`src/rtl/cd_pkg.sv`:
```
// cd_pkg: shared definitions for the CSR receive-fetch engine.
//   - default CSR register addresses of the slave
//   - RX pending flag bit position and release word
//   - FSM state encoding
//   - byte lane selection helper (little-endian)
package cd_pkg;

  localparam logic [3:0]  CD_ADDR_INT_FLAG  = 4'd5;
  localparam logic [3:0]  CD_ADDR_RX_LEN    = 4'd6;
  localparam logic [3:0]  CD_ADDR_RX_CTRL   = 4'd7;
  localparam logic [3:0]  CD_ADDR_RX_PAGE   = 4'd8;
  localparam int          CD_RX_PENDING_BIT = 1;
  localparam logic [31:0] CD_RX_DONE_VAL    = 32'h0000_0001;

  typedef enum logic [3:0] {
    ST_IDLE    = 4'd0,
    ST_FLAG_RD = 4'd1,
    ST_FLAG_WT = 4'd2,
    ST_LEN_RD  = 4'd3,
    ST_LEN_WT  = 4'd4,
    ST_WORD_RD = 4'd5,
    ST_WORD_WT = 4'd6,
    ST_EMIT    = 4'd7,
    ST_DONE_WR = 4'd8
  } cd_state_e;

  // Little-endian lane select: index 0 is bits 7:0, index 3 is bits 31:24.
  function automatic logic [7:0] cd_byte_sel(input logic [31:0] word,
                                             input logic [1:0]  idx);
    logic [7:0] b;
    case (idx)
      2'd0:    b = word[7:0];
      2'd1:    b = word[15:8];
      2'd2:    b = word[23:16];
      2'd3:    b = word[31:24];
      default: b = 8'd0;
    endcase
    return b;
  endfunction

endpackage

```
`src/rtl/cd_word_unpack.sv`:
```
// cd_word_unpack: turns 32-bit page words into a byte stream.
// Ports:
//   clk, reset        clock, synchronous active-high reset
//   load_len, len     latch the frame byte count
//   load_word, word   latch a fresh page word and present its byte 0
//   m_data/m_valid/m_ready/m_last  byte stream handshake
//   remaining, index  bytes still owed and current lane (for the FSM)
//   xfer              a byte is transferred this cycle
module cd_word_unpack
  import cd_pkg::*;
(
  input  logic        clk,
  input  logic        reset,
  input  logic        load_len,
  input  logic [7:0]  len,
  input  logic        load_word,
  input  logic [31:0] word,
  input  logic        m_ready,
  output logic [7:0]  m_data,
  output logic        m_valid,
  output logic        m_last,
  output logic [7:0]  remaining,
  output logic [1:0]  index,
  output logic        xfer
);

  logic [31:0] word_reg;

  assign xfer = m_valid && m_ready;

  // Word/lane/count registers and the registered byte-stream outputs.
  always_ff @(posedge clk) begin
    if (reset) begin
      word_reg  <= 32'd0;
      index     <= 2'd0;
      remaining <= 8'd0;
      m_data    <= 8'd0;
      m_valid   <= 1'b0;
      m_last    <= 1'b0;
    end else if (load_len) begin
      remaining <= len;
      m_valid   <= 1'b0;
      m_last    <= 1'b0;
    end else if (load_word) begin
      word_reg <= word;
      index    <= 2'd0;
      m_data   <= cd_byte_sel(word, 2'd0);
      m_valid  <= (remaining != 8'd0);
      m_last   <= (remaining == 8'd1);
    end else if (xfer) begin
      // Count only while something is owed, so the counter never wraps.
      if (remaining != 8'd0) begin
        remaining <= remaining - 8'd1;
      end else begin
        remaining <= 8'd0;
      end
      index <= index + 2'd1;
      // Stream pauses when the frame ends or the word is used up; the
      // unused upper lanes of a short final word are simply dropped.
      if ((remaining == 8'd1) || (index == 2'd3)) begin
        m_valid <= 1'b0;
        m_last  <= 1'b0;
      end else begin
        m_data  <= cd_byte_sel(word_reg, index + 2'd1);
        m_valid <= 1'b1;
        m_last  <= (remaining == 8'd2);
      end
    end else begin
      m_valid <= m_valid;
    end
  end

endmodule

```
`src/rtl/cd_rx_fetch.sv`:
```
// cd_rx_fetch: polls a CSR slave on irq, reads the RX frame length and the
// auto-incrementing page window, streams the frame out byte by byte and
// releases the page with a done write.
// Ports:
//   clk, reset        clock, synchronous active-high reset
//   enable, irq       poll permission and slave interrupt
//   csr_*             CSR master (read data valid one cycle after csr_read)
//   m_data/m_valid/m_ready/m_last  byte stream
//   busy              high whenever the FSM is not in IDLE
module cd_rx_fetch
  import cd_pkg::*;
#(
  parameter logic [3:0]  ADDR_INT_FLAG  = CD_ADDR_INT_FLAG,
  parameter logic [3:0]  ADDR_RX_LEN    = CD_ADDR_RX_LEN,
  parameter logic [3:0]  ADDR_RX_CTRL   = CD_ADDR_RX_CTRL,
  parameter logic [3:0]  ADDR_RX_PAGE   = CD_ADDR_RX_PAGE,
  parameter int          RX_PENDING_BIT = CD_RX_PENDING_BIT,
  parameter logic [31:0] RX_DONE_VAL    = CD_RX_DONE_VAL
) (
  input  logic        clk,
  input  logic        reset,
  input  logic        enable,
  input  logic        irq,
  output logic [3:0]  csr_address,
  output logic        csr_read,
  input  logic [31:0] csr_readdata,
  output logic        csr_write,
  output logic [31:0] csr_writedata,
  output logic [7:0]  m_data,
  output logic        m_valid,
  input  logic        m_ready,
  output logic        m_last,
  output logic        busy
);

  cd_state_e   state;
  logic        load_len;
  logic        load_word;
  logic [7:0]  remaining;
  logic [1:0]  index;
  logic        xfer;

  // The slave returns data in the *_WT states, so latch there.
  assign load_len  = (state == ST_LEN_WT);
  assign load_word = (state == ST_WORD_WT);

  cd_word_unpack u_unpack (
    .clk       (clk),
    .reset     (reset),
    .load_len  (load_len),
    .len       (csr_readdata[7:0]),
    .load_word (load_word),
    .word      (csr_readdata),
    .m_ready   (m_ready),
    .m_data    (m_data),
    .m_valid   (m_valid),
    .m_last    (m_last),
    .remaining (remaining),
    .index     (index),
    .xfer      (xfer)
  );

  // Control FSM; strobes are raised on entry to the *_RD / DONE_WR states
  // so they are high for exactly the one cycle spent in that state.
  always_ff @(posedge clk) begin
    if (reset) begin
      state         <= ST_IDLE;
      csr_read      <= 1'b0;
      csr_write     <= 1'b0;
      csr_address   <= 4'd0;
      csr_writedata <= 32'd0;
      busy          <= 1'b0;
    end else begin
      csr_read  <= 1'b0;
      csr_write <= 1'b0;
      case (state)
        ST_IDLE: begin
          if (enable && irq) begin
            state       <= ST_FLAG_RD;
            csr_read    <= 1'b1;
            csr_address <= ADDR_INT_FLAG;
            busy        <= 1'b1;
          end else begin
            state <= ST_IDLE;
            busy  <= 1'b0;
          end
        end
        ST_FLAG_RD: state <= ST_FLAG_WT;
        ST_FLAG_WT: begin
          if (csr_readdata[RX_PENDING_BIT]) begin
            state       <= ST_LEN_RD;
            csr_read    <= 1'b1;
            csr_address <= ADDR_RX_LEN;
          end else begin
            state <= ST_IDLE;
            busy  <= 1'b0;
          end
        end
        ST_LEN_RD: state <= ST_LEN_WT;
        ST_LEN_WT: begin
          if (csr_readdata[7:0] == 8'd0) begin
            state         <= ST_DONE_WR;
            csr_write     <= 1'b1;
            csr_address   <= ADDR_RX_CTRL;
            csr_writedata <= RX_DONE_VAL;
          end else begin
            state       <= ST_WORD_RD;
            csr_read    <= 1'b1;
            csr_address <= ADDR_RX_PAGE;
          end
        end
        ST_WORD_RD: state <= ST_WORD_WT;
        ST_WORD_WT: state <= ST_EMIT;
        ST_EMIT: begin
          if (xfer && (remaining == 8'd1)) begin
            state         <= ST_DONE_WR;
            csr_write     <= 1'b1;
            csr_address   <= ADDR_RX_CTRL;
            csr_writedata <= RX_DONE_VAL;
          end else if (xfer && (index == 2'd3)) begin
            state       <= ST_WORD_RD;
            csr_read    <= 1'b1;
            csr_address <= ADDR_RX_PAGE;
          end else begin
            state <= ST_EMIT;
          end
        end
        ST_DONE_WR: begin
          state <= ST_IDLE;
          busy  <= 1'b0;
        end
        default: begin
          state <= ST_IDLE;
          busy  <= 1'b0;
        end
      endcase
    end
  end

endmodule

```
`config.mk`:
```
export PLATFORM = ihp-sg13g2
export DESIGN_NAME = cd_rx_fetch
export DESIGN_NICKNAME = d
export VERILOG_FILES = /design/src/rtl/cd_pkg.sv /design/src/rtl/cd_word_unpack.sv /design/src/rtl/cd_rx_fetch.sv
export SDC_FILE = /design/constraint.sdc
export NUM_CORES = 1
export LEC_CHECK = 0
export BUFFER_PORTS_ARGS = -buffer_cell sg13g2_buf_2
export CORE_MARGIN = 20
export CORE_UTILIZATION = 55
export CTS_CLUSTER_SIZE = 6
export DETAILED_ROUTE_END_ITERATION = 10
export PLACE_DENSITY = 0.83
export SLEW_MARGIN = 40
export SYNTH_ARGS = -nofsm -noshare
export SYNTH_HDL_FRONTEND = slang
export SYNTH_SLANG_ARGS = --single-unit
```
`constraint.sdc`:
```
create_clock -name clk -period 2 [get_ports clk]
set_input_delay 0.2 -clock clk [delete_from_list [all_inputs] [get_ports clk]]
set_output_delay 0.2 -clock clk [all_outputs]
set_load 0.005 [all_outputs]
```
==> results of run 1 <==
cell usage after synthesis:
master    number
a21o_1         2
a21oi_1       60
a221oi_1       3
a22oi_1       10
and2_1         9
and3_1         2
buf_1         44
buf_16         2
buf_2         11
buf_4          1
buf_8          2
dfrbpq_1      64
inv_1          7
mux2_1         9
mux4_1         8
nand2_1       78
nand2b_1       9
nand3_1        6
nand3b_1       7
nand4_1        1
nor2_1        16
nor2b_1        9
nor3_1        26
nor3_2         1
nor4_1         2
nor4_2         4
o21ai_1       17
or2_1          5
or3_1          1
or4_1          1
tiehi          1
tielo          1
xnor2_1        2
area by class of cell:
type | instances | share of cell area [%]
Timing Repair Buffer | 86 | 9.15
Clock buffer | 17 | 4.97
Sequential cell | 64 | 39.7
Inverter | 7 | 0.483
Tie cell | 95 | 8.74
Multi-Input combinational cell | 288 | 36.9
worst register-to-register path, stage delays in order (launching register included):
cell      delay [ns]
dfrbpq_1        0.24
buf_1           0.17
xnor2_1         0.21
nand3b_1        0.13
a221oi_1        0.42
nand4_1         0.25
a21oi_1         0.10
through the flow:
stage | utilization, % | instance area, µm² | power [mW] | std cells
2_1_floorplan | - | 7350 | 2.02 | 514
3_3_place_gp | 64.5 | 7500 | 2.05 | 540
3_5_place_dp | 64.5 | 7500 | 2.06 | 540
4_1_cts | 67.8 | 7890 | 3.00 | 557
5_1_grt | 67.8 | 7890 | 3.09 | 557
6_report | 67.8 | 7890 | 3.00 | 557
power groups by stage:
stage	clock network, mW	registers (mW)	logic, mW
2_1_floorplan	0	1.80	0.212
3_3_place_gp	0	1.81	0.245
3_5_place_dp	0	1.81	0.252
4_1_cts	0.958	1.79	0.254
5_1_grt	1.01	1.79	0.290
6_report	0.946	1.79	0.263
metal layers:
layer   vias up  part of all wire [%]
Metal1     1653                     -
Metal3       87                    47
Metal2     1416                    50
Metal5        -                     0
Metal4        0                   2.9
kinds of logic after synthesis:
| group | Yosys count | share of synthesized area [%] |
|---|---|---|
| compound gates | 92 | 13.1 |
| buf+inv | 67 | 9.14 |
| simple gates | 177 | 23.1 |
| xor+xnor | 2 | 0.435 |
| other cells | 2 | 0.218 |
| mux | 17 | 7.02 |
| flops | 64 | 47.0 |
worst paths after layout:
| path | end | slack, ns | startpoint | cells after the start |
|---|---|---|---|---|
| worst max register to register | csr_address[3]$_SDFFE_PP0P_ | 0.35 | state[1]$_SDFF_PP0_ | 6 |
| worst max-delay path | csr_address[3]$_SDFFE_PP0P_ | 0.35 | state[1]$_SDFF_PP0_ | 6 |
| worst min-delay path | u_unpack.word_reg[9]$_SDFFE_PP0P_ | 0.04 | csr_readdata[9] | 3 |
| worst min register to register | csr_writedata[0]$_SDFFE_PP0P_ | 0.29 | csr_writedata[0]$_SDFFE_PP0P_ | 2 |
cells in the final DEF, fill, tap and decap left out, drive strengths merged, types with 10 or more instances in the layout:
cell / synthesis / routed
a21oi: 60 / 60
a22oi: 10 / 10
buf: 60 / 103
dfrbpq: 64 / 64
nand2: 78 / 78
nor2: 16 / 16
nor3: 27 / 27
o21ai: 17 / 17
tiehi: 1 / 64
tielo: 1 / 31
==> results.md, run 1 <==
* Outcome: finished with violations
* Failing checks: fanout limit
* Worst setup SP type: flop
* Worst Setup End Kind: flop
* Total GRT Usage at 8.36%
* Die area at 22500 µm²
* Die width at 150 µm
* Mapped cell area at 6670 µm²
* Grt peak-use layer: Metal2
* Placer Congestion at 0.557
* Max Cap Viol at 0
* Largest register FFs at 32
* First-iteration detailed-routing DRC count at 199
* Register area share after synthesis at 47.0%
* Slew @ Worst Pin at 0.484 ns
* Slew margin rel. at 80.7%
* Post-Route WL at 13.2 mm
* Worst EP arrival at 1.85 ns
* Postcts setup bufs at 0
* Antenna violations before repair at 0
* Setup ws final at 0.349 ns
* Pin count of the biggest net entering global routing at 17
* Vias per cell at 5.67
* Routed wl Metal3 at 6.26 mm
* Setup violators final at 0
* Final #Nets at 596
* Register area at 3140 µm²
* Metal2 wire length at 6.55 mm
* Metal4 usage at 0.0208%
* Worst-path cell chain: buf_1 > xnor2_1 > nand3b_1 > a221oi_1 > nand4_1 > a21oi_1
* Area of the multi-input gates at 2910 µm²
* # diodes at 0
* Row Count at 28
* Critical Path RT at 2.20 ns
* Total negative setup slack at 0 ns
* Grt Metal2 use at 19.9%
* Core area at 11600 µm²
* Final worst path period share at 82.5%
* Distinct cells, synth at 33
* Hold_ws at 0.0380 ns
* Max-slew violations at 0
* Top post-synthesis cells by area: dfrbpq_1, nand2_1, a21oi_1
* Slowest stage cell on the critical path: a221oi_1
* Clock Path Buffers at 2
* Post-CTS sizing at 0
* Boundary Pins at 86
* Congestion Overflow GR at 0
* Routed len/inst at 23.7 µm
* Clk_skew at 0.00772 ns
* Metal3 GRT Util at 14.2%
* RSZ-0062 raised after global routing: no
* Die Y at 150 µm
* Pwr dens at 380 nW/µm²
* Post-route ant nets at 0
* Register share of total power at 59.7%
* Worst-skew pair later-pin latency at 0.33 ns
* Fin crit period at 1.65 ns
* Area delta synth->final at 18.2%
* Delay-heaviest family, CP: compound AO/OA/AOI/OAI gates
* Routed via count at 3156
* Max-fanout violation count at 1
* TritonCTS clock tree: done
* Area leader, netlist: dfrbpq_1
* Final hold vios at 0
* Post-route DRC violation count at 0
* Clock transition at path regs at 0.03 ns
* Share of layout cells above drive strength 1 at 13.6%
* Pre-CTS WS at 0.407 ns
* Port-buffer cells at 54
* Total CTS buffers at 17
* # H-tree levels at 4
* Syn avg cell area at 15.9 µm²
* Max Fclk at 606 MHz
* Critical path type: flop to flop
* Vias in the first global route at 3289
* HPWL after detailed placement at 10.6 mm
* Part of the power in the clock network at 31.5%
* Buf+Inv Stages, Crit Path at 1
* Tap Cells at 0
* CTS hold repair buffers at 0
* DR WL Metal4 at 388 µm
* Logic pwr share at 8.8%
* Ys Warns at 1
* Cells after synthesis at 421
* Worst Hold Class: input port to flop
* Int Pwr at 2.48 mW
* Switch share at 17.2%
* Synth top area share at 47.0%
* Fillcell total at 589
* Seq cells post-synth at 64
* Leakage at 268 nW
* CP max stage delay at 0.42 ns
* CP Max Fanout at 8
* Max IR drop VDD at 0.00299 V
* Sink Count at 64
* First-pass GRT wire length at 20.7 mm
* Initial Utilization at 57.4%
* Sw power at 517 µW
* CTS root buffer: buf_4
* Drt pass-1 iters at 4
No activity file was read; power rests on OpenSTA's default activity.
==> run 2, diff against run 1 <==
- ABC_AREA: not set -> 1
- PLACE_DENSITY: 0.83 -> 0.84
- clock period: 2 -> 1.66 ns (I/O delays scaled with it)
==> results.md, run 2 <==
* Sink Count at 64
* Tap Cells at 0
* CTS root buffer: buf_4
* Max-slew violations at 0
* CTS hold repair buffers at 0
* Drt pass-1 iters at 4
* Largest register FFs at 32
* Initial Utilization at 57.7%
* HPWL after detailed placement at 10.3 mm
* Distinct cells, synth at 29
* Postcts setup bufs at 0
* Finished Cell Area at 7630 µm²
* Worst-skew pair later-pin latency at 0.33 ns
* Boundary Pins at 86
* Routed via count at 3091
* First-pass GRT wire length at 19.5 mm
* Pre-CTS WS at 0.303 ns
* Vias per cell at 5.31
* # diodes at 0
* Ys Warns at 1
* Most frequent cells after synthesis: dfrbpq_1, nor2_1, a21oi_1
* Port-buffer cells at 54
* Post-route DRC violation count at 0
* Top post-synthesis cells by area: dfrbpq_1, a21oi_1, o21ai_1
* Post-route ant nets at 0
* Leakage at 234 nW
* Row Count at 27
* RSZ-0062 raised after global routing: no
* Max-fanout violation count at 1
* TritonCTS clock tree: done
* Final hold vios at 0
* Final Non-Filler Cells at 582
* Total GRT Usage at 8.13%
* Seq cells post-synth at 64
* Area leader, netlist: dfrbpq_1
* Max Fclk at 733 MHz
* Fin crit period at 1.36 ns
* Critical Path RT at 1.86 ns
* Die area at 21500 µm²
* Final #Nets at 621
* CP Max Fanout at 8
* First-iteration detailed-routing DRC count at 142
* Failing checks: fanout limit
* Cells after synthesis at 441
* Clock transition at path regs at 0.03 ns
* Max IR drop VDD at 0.00505 V
* Die Y at 147 µm
* Post-Route WL at 12.4 mm
* Mapped cell area at 6240 µm²
* Clock Path Buffers at 2
* Vias in the first global route at 3182
* Slew @ Worst Pin at 0.288 ns
* Placed cell area at 7220 µm²
* Slew margin rel. at 88.5%
* Post-CTS sizing at 0
* Max Cap Viol at 0
* Synth top area share at 50.2%
* Setup violators final at 0
* Antenna violations before repair at 0
* Pin count of the biggest net entering global routing at 17
* Routed len/inst at 21.4 µm
* Share of layout cells above drive strength 1 at 15.3%
* Commonest non-fill, non-tap cells in the layout: dfrbpq_1, tiehi, nor2_1, a21oi_1
* Pwr dens at 439 nW/µm²
* Syn avg cell area at 14.2 µm²
* Tot Pwr at 3.35 mW
* Area delta synth->final at 22.2%
* Clk_skew at 0.00488 ns
* Congestion Overflow GR at 0
* Worst Setup End Kind: flop
* Worst EP arrival at 1.57 ns
* Total CTS buffers at 17
* Worst setup SP type: flop
* Core area at 10800 µm²
* Register area share after synthesis at 50.2%
* Placer Congestion at 0.555
* Total negative setup slack at 0 ns
* Worst Hold Class: input port to flop
* Primary FF master, synth: dfrbpq_1
* Critical path type: flop to flop
* Placed cells at 564
* Setup ws final at 0.297 ns
* Outcome: finished with violations
* Most common cell in the netlist: dfrbpq_1
* Final worst path period share at 82.1%
* # H-tree levels at 4
* Die width at 147 µm
## run 2: metal layers
metal | vias to the layer above | routed length [µm] | track usage [%]
Metal1 | 1655 | - | -
Metal2 | 1374 | 6470 | 20.0
Metal3 | 62 | 5650 | 13.2
Metal4 | 0 | 326 | 0.0645
Metal5 | - | 0 | 0
## run 2: report_power, final
part	total (mW)	internal, mW	switching (mW)
clock network	1.14	0.724	0.415
logic	0.114	0.0401	0.0736
registers	2.10	2.10	0.00274
total	3.35	2.86	0.492
## run 2: cell type report
| class | count | area (µm²) |
|---|---|---|
| inverter | 47 | 269 |
| sequential | 64 | 3140 |
| timing repair buffer | 79 | 682 |
| tie | 95 | 689 |
| multi-input combinational | 280 | 2460 |
| fill | 547 | 3200 |
| clock buffer | 17 | 392 |
## run 2: final timing paths
kind / start / to / slack [ns] / cells after the start
max: state[2]$_SDFF_PP0_ / u_unpack.word_reg[15]$_SDFFE_PP0P_ / 0.30 / 9
min: csr_readdata[20] / u_unpack.word_reg[20]$_SDFFE_PP0P_ / 0.04 / 3
max reg2reg: state[2]$_SDFF_PP0_ / u_unpack.word_reg[15]$_SDFFE_PP0P_ / 0.30 / 9
min reg2reg: csr_address[0]$_SDFFE_PP0P_ / csr_address[0]$_SDFFE_PP0P_ / 0.29 / 2
## run 2: kinds of logic after synthesis
| family | Yosys count | synth area share [%] |
|---|---|---|
| simple gates | 159 | 21.2 |
| buf+inv | 95 | 10.1 |
| xor+xnor | 2 | 0.465 |
| flops | 64 | 50.2 |
| compound gates | 119 | 17.8 |
| other cells | 2 | 0.233 |
## run 2: critical path, cell delays in order (launching register included)
cell and delay [ns]:
dfrbpq_1 0.21, inv_2 0.05, nor2_2 0.09, nand2_1 0.12, buf_1 0.16, buf_1 0.16
buf_1 0.13, buf_1 0.14, o21ai_1 0.12, a21oi_1 0.05
## run 2: stage by stage
step                      utilization, %  hold WS [ns]
after global routing                70.5        0.0222
after floorplan                        -         0.269
final                               70.5        0.0439
after detailed placement            66.7         0.287
after global placement              66.7         0.281
after CTS                           70.3       0.00634
==> run 3, diff against run 2 <==
- ABC_AREA: 1 -> 0
- PLACE_DENSITY: 0.84 -> 0.83
- clock period: 1.66 -> 1.3 ns (I/O delays scaled with it)
==> results.md, run 3 (synthesis results as in run 1) <==
* R2r endpoint: csr_address[3]$_SDFFE_PP0P_
* First-iteration detailed-routing DRC count at 245
* Largest register FFs at 32
* Clk_skew at 0.00921 ns
* Commonest non-fill, non-tap cell in the layout: nand2_1
* Sink Count at 64
* Register share of total power at 58.0%
* Final #Nets at 654
* Final hold vios at 0
* Failing checks: fanout limit, setup timing
* Endpoint, Worst Hold: u_unpack.word_reg[3]$_SDFFE_PP0P_
* Core area at 11600 µm²
* Placer Congestion at 0.558
* Setup violators final at 1
* Int Pwr at 3.90 mW
* Part of the power in the clock network at 31.0%
* Tap Cells at 0
* Max IR drop VDD at 0.00847 V
* Die width at 150 µm
* RSZ-0062 raised after global routing: yes
* Worst EP arrival at 1.51 ns
* Pin count of the biggest net entering global routing at 17
* Worst Setup End Kind: flop
* Slew @ Worst Pin at 0.377 ns
* First-pass GRT wire length at 23.2 mm
* DR WL Metal4 at 814 µm
* Row Count at 28
* # diodes at 0
* Worst Hold Class: input port to flop
* Critical path type: flop to flop
* Die area at 22500 µm²
* Total GRT Usage at 9.42%
* Routed via count at 3519
* TritonCTS clock tree: done
* Crit. Startpoint: state[2]$_SDFF_PP0_
* Max Cap Viol at 0
* Drt pass-1 iters at 5
* Post-route ant nets at 0
* Routed len/inst at 24.8 µm
* Min-Delay Path Depth at 3
* Hold path start: csr_readdata[3]
* Vias per cell at 5.72
* HPWL after detailed placement at 11.2 mm
* Sw power at 847 µW
* Congestion Overflow GR at 0
* Final worst path period share at 100%
* Max Fclk at 769 MHz
* Routed wl Metal3 at 6.57 mm
* Worst setup SP type: flop
* Slew margin rel. at 85.0%
* Hold_ws at 0.0127 ns
* Total negative setup slack at -0.000390 ns
* Switch share at 17.8%
* Antenna violations before repair at 0
* Metal2 wire length at 7.86 mm
* Logic pwr share at 10.9%
* Reg2Reg Setup Slack at -0.0004 ns
* Clock Path Buffers at 2
* Worst-skew pair later-pin latency at 0.34 ns
* Fin crit period at 1.30 ns
* Vias in the first global route at 3538
* Area delta synth->final at 30.2%
* Pwr dens at 547 nW/µm²
* Share of layout cells above drive strength 1 at 16.1%
* Setup ws final at -0.000390 ns
* Leakage at 239 nW
* Boundary Pins at 86
* Placed cell area at 7720 µm²
* Die Y at 150 µm
* Finished Cell Area at 8690 µm²
* Initial Utilization at 57.4%
* CTS root buffer: buf_4
* Max-slew violations at 0
* Reg-to-reg startpoint: state[2]$_SDFF_PP0_
* # H-tree levels at 4
* Clock transition at path regs at 0.03 ns
* Port-buffer cells at 54
* Outcome: finished with violations
* Max-fanout violation count at 1
* Commonest non-fill, non-tap cells in the layout: nand2_1, tiehi, buf_2, dfrbpq_1, a21oi_1
* FF-to-FF path depth at 8
* Total CTS buffers at 17
* Post-route DRC violation count at 0
* Critical Path RT at 1.51 ns
* CP Max Fanout at 7
* Post-Route WL at 15.3 mm
run 3: cell types whose count changed in the layout (fill, tap and decap cells not counted), sizes merged, moves of 7 or more:
cell	change
a22oi	+9
and2	+8
buf	+38
dlygate4sd3	+27
inv	-40
mux2	+9
mux4	+8
nand2	+26
nand2b	+7
nor2	-51
nor3	+13
o21ai	-38
run 3: routing by layer:
metal   vias up  part of all wire (%)  track usage (%)
Metal4        2                   5.3            0.332
Metal1     1771                     -                -
Metal3      150                    43             14.7
Metal2     1596                    51             23.8
Metal5        -                  0.16                0
run 3: worst max-delay path by stage:
stage	depth (start not counted)	slack (ns)	end
final	8	-0.0004	csr_address[3]$_SDFFE_PP0P_
after floorplan	7	0.15	csr_address[2]$_SDFFE_PP0P_
after detailed placement	7	-0.0007	csr_read$_SDFF_PP0_
after CTS	7	0.02	csr_read$_SDFF_PP0_
after global placement	7	0.08	csr_read$_SDFF_PP0_
after global routing	7	-0.06	csr_address[3]$_SDFFE_PP0P_
run 3: final cells by class:
type	instances	area, µm²
multi-input cells	288	2940
fillers	519	2950
flip-flops and latches	64	3140
repair buffers	144	1480
inverters	7	38.1
clock buffers	17	392
tie cells	95	689
run 3: stage by stage:
stage                     util (%)  power [mW]  std cells  setup slack [ns]
after floorplan                  -        3.10        514             0.153
after global routing          74.7        4.91        615           -0.0598
after global placement        66.4        3.19        560            0.0826
after CTS                     73.7        4.72        605            0.0158
after detailed placement      66.4        3.20        560         -0.000689
final                         74.7        4.75        615         -0.000390
run 3: critical path: stages, from the launching register on:
cell and delay (ns):
dfrbpq_1 0.18, buf_1 0.13, nand2b_1 0.15, nor3_1 0.23, a221oi_1 0.11, buf_2 0.13, buf_1 0.08, nand2b_1 0.08
a21oi_1 0.08
run 3: power groups by stage:
stage / sequential, mW / clock [mW] / combinational, mW
after CTS: 2.75 / 1.49 / 0.475
after global routing: 2.76 / 1.59 / 0.563
after floorplan: 2.78 / 0 / 0.326
after detailed placement: 2.78 / 0 / 0.420
final: 2.76 / 1.47 / 0.520
after global placement: 2.78 / 0 / 0.410
run 3: what timing repair did:
action                                  CTS  global route
pin swaps                                 0             5
hold buffers                             28             0
endpoints found under the setup margin    2            48
endpoints found under the hold margin    31             0
resized for setup                         2             9
setup buffers                             0            10
